File: config.mk
export PLATFORM = asap7
export DESIGN_NAME = out_port_buffer
export DESIGN_NICKNAME = d
export VERILOG_FILES = /design/src/rtl/out_port_pkg.sv /design/src/rtl/out_port_fifo.sv /design/src/rtl/out_port_buffer.sv
export SDC_FILE = /design/constraint.sdc
export NUM_CORES = 1
export LEC_CHECK = 0
export ABC_AREA = 1
export BUFFER_PORTS_ARGS = -buffer_cell BUFx3_ASAP7_75t_R
export CAP_MARGIN = 20
export CELL_PAD_IN_SITES_DETAIL_PLACEMENT = 0
export CELL_PAD_IN_SITES_GLOBAL_PLACEMENT = 1
export CORE_ASPECT_RATIO = 0.8
export CORE_MARGIN = 2
export CORE_UTILIZATION = 30
export CORNER = TC
export CTS_BUF_LIST = BUFx8_ASAP7_75t_R
export DETAILED_ROUTE_END_ITERATION = 10
export PLACE_DENSITY_LB_ADDON = 0.15
export SKIP_LAST_GASP = 1
export SYNTH_ARGS = -nofsm -noshare
export SYNTH_HDL_FRONTEND = slang
export SYNTH_SLANG_ARGS = --single-unit
File: constraint.sdc
# times in ps, capacitances in fF
create_clock -name clock -period 600 [get_ports clock]
set_input_delay 0 -clock clock [delete_from_list [all_inputs] [get_ports clock]]
set_output_delay 0 -clock clock [all_outputs]
set_load 5 [all_outputs]
File: src/rtl/out_port_pkg.sv
// Shared constants and state encoding for the CPU output-port buffer.
package out_port_pkg;

  localparam int DEFAULT_WIDTH = 32;
  localparam int DEFAULT_DEPTH = 4;

  typedef enum logic {
    IDLE    = 1'b0,
    PRESENT = 1'b1
  } state_t;

endpackage

File: src/rtl/out_port_fifo.sv
// Small circular FIFO that sits behind the output register. The head word
// is visible combinationally so the wrapper can load it on the same edge
// it pops. A push while full is accepted only if a pop happens in the
// same cycle (the slot being vacated is the one being refilled).
module out_port_fifo #(
  parameter int WIDTH = 32,
  parameter int DEPTH = 4
) (
  input  logic                       clock,
  input  logic                       reset,
  input  logic                       push,
  input  logic                       pop,
  input  logic [WIDTH-1:0]           data_in,
  output logic [WIDTH-1:0]           head,
  output logic [$clog2(DEPTH+1)-1:0] count,
  output logic                       full,
  output logic                       empty
);

  localparam int AW = $clog2(DEPTH);
  localparam int CW = $clog2(DEPTH + 1);

  logic [WIDTH-1:0] mem [DEPTH];
  logic [AW-1:0]    wr_ptr;
  logic [AW-1:0]    rd_ptr;
  logic             do_push;
  logic             do_pop;

  assign full    = (count == CW'(DEPTH));
  assign empty   = (count == '0);
  assign do_pop  = pop && !empty;
  assign do_push = push && (!full || do_pop);
  assign head    = mem[rd_ptr];

  // Storage array; contents need no reset because occupancy gates every read.
  always_ff @(posedge clock) begin
    if (do_push) begin
      mem[wr_ptr] <= data_in;
    end
  end

  // Pointers wrap modulo DEPTH; the occupancy counter tells full from empty.
  always_ff @(posedge clock) begin
    if (reset) begin
      wr_ptr <= '0;
      rd_ptr <= '0;
      count  <= '0;
    end else begin
      if (do_push) begin
        wr_ptr <= wr_ptr + AW'(1);
      end
      if (do_pop) begin
        rd_ptr <= rd_ptr + AW'(1);
      end
      case ({do_push, do_pop})
        2'b10:   count <= count + CW'(1);
        2'b01:   count <= count - CW'(1);
        default: count <= count;
      endcase
    end
  end

endmodule

File: src/rtl/out_port_buffer.sv
// CPU output port: a registered word presented to an external device with
// a valid/ready handshake, backed by a small FIFO. When the FIFO is empty
// and the device is taking words, new writes bypass straight into the
// output register so streaming runs at one word per cycle.
module out_port_buffer
  import out_port_pkg::*;
#(
  parameter int WIDTH = DEFAULT_WIDTH,
  parameter int DEPTH = DEFAULT_DEPTH
) (
  input  logic                       clock,
  input  logic                       reset,
  input  logic                       outp_wr,
  input  logic [WIDTH-1:0]           bus_in,
  output logic [WIDTH-1:0]           out_data,
  output logic                       out_valid,
  input  logic                       out_ready,
  output logic                       cpu_stall,
  output logic [$clog2(DEPTH+2)-1:0] count,
  output logic                       overflow
);

  localparam int CW  = $clog2(DEPTH + 2);
  localparam int FCW = $clog2(DEPTH + 1);

  state_t           state;
  state_t           next_state;
  logic             transfer;
  logic             load_en;
  logic [WIDTH-1:0] load_data;
  logic             fifo_push;
  logic             fifo_pop;
  logic             set_overflow;
  logic [WIDTH-1:0] fifo_head;
  logic [FCW-1:0]   fifo_count;
  logic             fifo_full;
  logic             fifo_empty;

  out_port_fifo #(
    .WIDTH (WIDTH),
    .DEPTH (DEPTH)
  ) u_fifo (
    .clock   (clock),
    .reset   (reset),
    .push    (fifo_push),
    .pop     (fifo_pop),
    .data_in (bus_in),
    .head    (fifo_head),
    .count   (fifo_count),
    .full    (fifo_full),
    .empty   (fifo_empty)
  );

  assign out_valid = (state == PRESENT);
  assign transfer  = out_valid && out_ready;
  assign cpu_stall = fifo_full;
  assign count     = CW'(fifo_count) + CW'(out_valid);

  // State, output register and sticky overflow flag.
  always_ff @(posedge clock) begin
    if (reset) begin
      state    <= IDLE;
      out_data <= '0;
      overflow <= 1'b0;
    end else begin
      state <= next_state;
      if (load_en) begin
        out_data <= load_data;
      end
      if (set_overflow) begin
        overflow <= 1'b1;
      end
    end
  end

  // Decide what feeds the output register and how the FIFO moves this cycle;
  // a pop and push together when full is how a full FIFO still takes a word.
  always_comb begin
    next_state   = state;
    load_en      = 1'b0;
    load_data    = bus_in;
    fifo_push    = 1'b0;
    fifo_pop     = 1'b0;
    set_overflow = 1'b0;
    case (state)
      IDLE: begin
        if (outp_wr) begin
          load_en    = 1'b1;
          load_data  = bus_in;
          next_state = PRESENT;
        end
      end
      PRESENT: begin
        if (transfer) begin
          if (!fifo_empty) begin
            load_en   = 1'b1;
            load_data = fifo_head;
            fifo_pop  = 1'b1;
            fifo_push = outp_wr;
          end else if (outp_wr) begin
            load_en   = 1'b1;
            load_data = bus_in;
          end else begin
            next_state = IDLE;
          end
        end else if (outp_wr) begin
          if (!fifo_full) begin
            fifo_push = 1'b1;
          end else begin
            set_overflow = 1'b1;
          end
        end
      end
      default: begin
        next_state = IDLE;
      end
    endcase
  end

endmodule

==> impl_metrics.env, run 1 <==
export IMPL_ys_seq_elements=171
export IMPL_drtPass1Iterations=4
export IMPL_cts_buffers=17
export IMPL_ys_types=24
export IMPL_yosys_warnings=1
export IMPL_totalWireLength_um=2515
export IMPL_drt_first_iter_violations=104
export IMPL_post_place_cells=1033
export IMPL_stdcell_count=1186
export IMPL_cp_arrival_ps=445
export IMPL_cts_sinks=171
export IMPL_reg2reg_depth=8
export IMPL_vias=7762
export IMPL_avgRoutedWirePerCell_um=2.121
export IMPL_cts_tree="done"
export IMPL_whs_path_depth=5
export IMPL_worstPathRequired_ps=655
export IMPL_relSlewSlack_pct=29.05
export IMPL_netlist_area_um2=121.4
export IMPL_n_antenna_cell=0
export IMPL_drv_cap=0
export IMPL_hp_start="bus_in[6]"
export IMPL_critPathLaunchType="flip-flop"
export IMPL_synth_area_per_cell_um2=0.1327
export IMPL_drc=0
export IMPL_hpwl_um=1532
export IMPL_fin_crit_ps=390.6
export IMPL_fillers=2049
export IMPL_peakVddDrop_v=0.001586
export IMPL_insertion_delay_ps=66
export IMPL_outcome="complete, no violations"
export IMPL_critPathMaxFanout=42
export IMPL_portBuffers=73
export IMPL_die_h_um=21.99
export IMPL_initial_core_util_pct=30.41
export IMPL_worstSetupPathType="reg2reg"
export IMPL_fp_row_count=66
export IMPL_power_density_nw_per_um2=6465
export IMPL_netlist_instances=915
export IMPL_whs_endpoint="u_fifo.mem[1][6]"
export IMPL_first_global_vias=7479
export IMPL_place_congestion=0.5099
export IMPL_max_freq_ghz=2.560
export IMPL_synth_nets=951
export IMPL_die_w_um=26.49
export IMPL_synth_most_common_cell="DFFHQNx1"
export IMPL_hp_class="in2reg"
export IMPL_ios=74
export IMPL_fin_nets=1078
export IMPL_fin_skew_ps=4.614
export IMPL_die_area_um2=582.7
export IMPL_track_usage_pct=5.415
export IMPL_cts_resized=0
export IMPL_grt_pass1_wl_um=3998
export IMPL_drive_gt1_share_pct=26.38
export IMPL_r2r_slack_ps=209
export IMPL_async_flop_share_pct=0
export IMPL_cts_root_buffer="BUFx8"
export IMPL_finalSetupViolations=0
export IMPL_synth_common_cells="DFFHQNx1, AO21x1, NAND2x1, OAI21x1, AOI21x1"
export IMPL_hold_viol=0
export IMPL_synth_area_top_cells="DFFHQNx1, OAI21x1, AO21x1"
export IMPL_fin_tns_setup_ps=0
export IMPL_crit_reg2reg_capture="u_fifo.mem[1][19]"
export IMPL_avgViaCountPerCell=6.545
export IMPL_drtAntennaViolNets=0
export IMPL_clk_pin_slew_ps=18
export IMPL_grt_overflow=0
export IMPL_grt_max_degree=68
export IMPL_cts_max_level=4
export IMPL_endpoint_kind="flip-flop"
export IMPL_synth_largest_area_cell="DFFHQNx1"
export IMPL_rsz0062_at_grt="false"
export IMPL_seq_area_frac_synth_pct=41.07
export IMPL_ys_flop_type="DFFHQNx1"
export IMPL_power_leakage_nw=120.9
export IMPL_finalMaxSlewViolations=0
export IMPL_worst_pin_slew_ps=227.0
export IMPL_clock_path_buffers=2
export IMPL_area_delta_synth_final_pct=12.78
export IMPL_finalCritPeriodShare_pct=65.10
export IMPL_r2r_start="out_valid"
export IMPL_synth_top_cell_area_share_pct=41.07
export IMPL_fp_coreArea_um2=399.3
[worst max-delay path by stage]
stage               startpoint                 to  slack (ps)  cells past startpoint
2_1_floorplan  u_fifo.count[2]  u_fifo.mem[1][10]         326                      8
3_3_place_gp         out_valid       out_data[12]         244                      7
3_5_place_dp         out_valid       out_data[13]         238                      7
4_1_cts              out_valid  u_fifo.mem[1][18]         219                      9
5_1_grt              out_valid  u_fifo.mem[1][19]         198                      9
6_report             out_valid  u_fifo.mem[1][19]         209                      8
[placed cells by master, fill, tap and decap left out, types with 6 or more instances in the layout]
cell type  synthesis  final
NOR2x1            41     41
DFFHQNx1         171    170
AOI21x1           67     67
BUFx3             14     83
NAND2x2           18     18
NAND2x1          151    151
AO21x1           162    161
OAI21x1          132    132
BUFx8              0     22
BUFx2             61    122
INVx1             45     46
INVx2              1      6
[critical path: stages, from the launching register on]
cell      delay (ps)
DFFHQNx1          89
NOR2x2            27
AND2x2            32
NAND2x2           24
AOI211x1          29
BUFx3             85
NAND2x2           31
BUFx2             26
OAI21x1           10
[layout make-up]
cell class | instances | area [µm²] | share of cell area [%]
Multi-Input combinational cell | 597 | 60.10 | 43.89
Inverter | 47 | 2.114 | 1.544
Clock inverter | 9 | 0.5540 | 0.4046
Clock buffer | 22 | 3.849 | 2.811
Sequential cell | 171 | 49.88 | 36.42
Tap cell | 132 | 3.849 | 2.811
Timing Repair Buffer | 208 | 16.59 | 12.12
[power by group]
part           internal [mW]  switching, mW  total [mW]
Clock                  0.128          0.121       0.249
Sequential             0.433         0.0436       0.476
Combinational         0.0827         0.0772       0.160
Total                  0.643          0.242       0.885
[kinds of logic after synthesis]
logic type	Yosys count	share of synthesized area (%)
compound gates	371	31.93
xor+xnor	5	0.6604
buf+inv	147	9.450
flops	171	41.07
simple gates	221	16.89
[what timing repair did]
item                                   4_1_cts  5_1_grt
hold buffers                               122        0
setup buffers                                0        0
endpoints found under the hold margin      164        0
[registers in the layout, summed over array words and instances, names as in the netlist, named ones only]
name and flops:
overflow 1, out_valid 1, u_fifo.mem 128, u_fifo.rd_ptr 2
u_fifo.wr_ptr 2, u_fifo.count 3, out_data 32
[stage by stage]
stage,hold WS [ps],power [mW],worst slack (ps),util [%],instance area (µm²)
6_report,2.835,0.8853,209.4,34.29,136.9
5_1_grt,1.199,0.9154,198.1,34.29,136.9
4_1_cts,0.1098,0.8945,218.6,34.29,136.9
3_5_place_dp,31.54,0.6409,238.4,30.96,123.6
3_3_place_gp,31.66,0.6402,243.6,30.96,123.6
2_1_floorplan,17.50,0.6180,325.5,-,121.4
[per-layer routing]
| metal | wire length (µm) | global-route usage, % | up-vias |
|---|---|---|---|
| M7 | 0 | 0 | - |
| M3 | 1221 | 10.79 | 187 |
| M5 | 70 | 1.363 | 0 |
| M1 | - | - | 3242 |
| M2 | 1118 | 12.36 | 4264 |
| M4 | 104 | 1.776 | 69 |
| M6 | 0 | 0 | 0 |
(Power assumes the default switching activity.)
==> run 2, diff against run 1 <==
==> constraint.sdc (replaced) <==
# times in ps, capacitances in fF
create_clock -name clock -period 374 [get_ports clock]
set_input_delay 0 -clock clock [delete_from_list [all_inputs] [get_ports clock]]
set_output_delay 0 -clock clock [all_outputs]
set_load 5 [all_outputs]
==> run 2 against run 1 <==
Compared with the run above: clock power up 55%; worst hold slack worse by 0.28 ps; critical path depth rose by 1.
==> impl_metrics.env, run 2 (synthesis results as in run 1) <==
export IMPL_power_density_nw_per_um2=10190
export IMPL_r2r_slack_ps=33
export IMPL_fin_skew_ps=4.220
export IMPL_track_usage_pct=5.397
export IMPL_drtPass1Iterations=4
export IMPL_largest_register_ffs=128
export IMPL_drc=0
export IMPL_stdcell_count=1196
export IMPL_cts_resized=0
export IMPL_critPathLaunch="out_valid"
export IMPL_dp_slack_ps=60.77
export IMPL_cpLargestDelayFamily="buffers and inverters"
export IMPL_ios=74
export IMPL_area_delta_synth_final_pct=13.82
export IMPL_drive_gt1_share_pct=27.16
export IMPL_cts_sinks=171
export IMPL_reg_largest_list="u_fifo.mem x128, out_data x32, u_fifo.count x3"
export IMPL_finalMaxSlewViolations=0
export IMPL_hpwl_um=1549
export IMPL_peakVddDrop_v=0.002454
export IMPL_vias=7788
export IMPL_rsz0062_at_grt="false"
export IMPL_layout_common_cells="DFFHQNx1, AO21x1, NAND2x1, OAI21x1, BUFx2"
export IMPL_grt_overflow=0
export IMPL_fin_area_um2=138.2
export IMPL_endpoint_kind="flip-flop"
export IMPL_drv_cap=0
export IMPL_fillers=2021
export IMPL_layout_commonest_cell="DFFHQNx1"
export IMPL_critPathLaunchType="flip-flop"
export IMPL_n_antenna_cell=0
export IMPL_cts_tree="done"
export IMPL_cts_root_buffer="BUFx8"
export IMPL_grt_pass1_wl_um=4011
export IMPL_critPathCapture="u_fifo.mem[1][19]"
export IMPL_hold_viol=0
export IMPL_utilization_pct=34.61
export IMPL_grt_max_degree=66
export IMPL_outcome="complete, no violations"
export IMPL_first_global_vias=7707
export IMPL_fp_coreArea_um2=399.3
export IMPL_crit_top_cell="NOR2x1"
export IMPL_worstSetupPathType="reg2reg"
export IMPL_finalSetupViolations=0
export IMPL_slowest_stage="DFFHQNx1"
export IMPL_critPathMaxFanout=65
export IMPL_cp_arrival_ps=399
export IMPL_initial_core_util_pct=30.41
export IMPL_insertion_delay_ps=66
export IMPL_placed_cell_area_um2=124.8
export IMPL_drt_first_iter_violations=158
export IMPL_post_place_cells=1038
export IMPL_max_freq_ghz=2.929
export IMPL_crit_reg2reg_capture="u_fifo.mem[1][19]"
export IMPL_finalCritPeriodShare_pct=91.28
export IMPL_place_congestion=0.5094
export IMPL_cts_buffers=17
export IMPL_fin_nets=1087
export IMPL_largest_register="u_fifo.mem"
export IMPL_die_area_um2=582.7
export IMPL_cp_slowest_stage_delay_ps=87
export IMPL_totalWireLength_um=2504
export IMPL_die_h_um=21.99
export IMPL_avgViaCountPerCell=6.512
export IMPL_cp_depth=9
export IMPL_worstPathCellList="NOR2x1 > NAND2x1 > NOR2x1 > INVx2 > AOI211x1 > BUFx24 > NAND2x2 > BUFx2 > OAI21x1"
export IMPL_worst_slack_ps=32.61
export IMPL_worst_pin_slew_ps=177.5
export IMPL_r2r_start="out_valid"
export IMPL_fin_tns_setup_ps=0
export IMPL_cts_max_level=4
export IMPL_portBuffers=73
export IMPL_fp_row_count=66
export IMPL_reg2reg_depth=9
export IMPL_drtAntennaViolNets=0
export IMPL_fin_crit_ps=341.4
export IMPL_avgRoutedWirePerCell_um=2.094
export IMPL_worstPathRequired_ps=431
export IMPL_die_w_um=26.49
export IMPL_clock_path_buffers=2
export IMPL_hp_class="in2reg"
export IMPL_relSlewSlack_pct=44.52
export IMPL_clk_pin_slew_ps=18
export IMPL_power_leakage_nw=123.9
export IMPL_path_buf_inv=3
## run 2: changes by cell type in the layout (fill, tap and decap cells not counted), sizes merged
| cell | change |
|---|---|
| BUF | +6 |
| INV | +4 |
## run 2: layer usage
layer	share of wire [%]	global-route usage, %	wire (µm)	vias to the layer above
M6	0	0	0	0
M1	-	-	-	3261
M2	46	12.62	1140	4262
M4	4.8	1.849	120	69
M7	0	0	0	-
M5	2.4	1.232	60	0
M3	47	10.53	1182	196
## run 2: per-stage QoR
step                hold slack, ps  total power [mW]
finish                       2.551             1.408
global route               0.03717             1.458
CTS                         0.2613             1.425
detailed placement           31.75             1.030
global placement             31.76             1.029
floorplan                    17.50            0.9914
## run 2: power breakdown
group	switching, mW	total, mW	internal (mW)
Sequential	0.0697	0.764	0.694
Combinational	0.125	0.259	0.134
Clock	0.201	0.386	0.184
## run 2: timing repair
item	CTS	global route
setup endpoints to repair	0	0
hold buffers	125	1
hold endpoints to repair	164	2
setup buffers	0	0
## run 2: worst min-delay path, stage by stage
cell,delay [ps]
BUFx2,15
BUFx3,16
BUFx2,25
NAND2x1,17
OAI21x1,9
## run 2: how the worst min path moves through the flow
stage,start,endpoint,slack [ps],cells after the start
after floorplan,out_ready,out_valid,17,2
after global placement,bus_in[14],u_fifo.mem[1][14],32,3
after detailed placement,bus_in[14],u_fifo.mem[1][14],32,3
after CTS,bus_in[27],u_fifo.mem[0][27],0.3,5
after global routing,bus_in[27],u_fifo.mem[2][27],0.04,5
final,bus_in[27],u_fifo.mem[2][27],3,5
## run 2: cell type report
cell class	instances	area, µm²	area share, %
multi-input combinational	597	60.10	43.49
sequential	171	49.88	36.09
timing repair buffer	217	18.02	13.04
tap	132	3.849	2.785
clock buffer	19	3.324	2.405
inverter	47	2.114	1.530
clock inverter	13	0.9185	0.6646
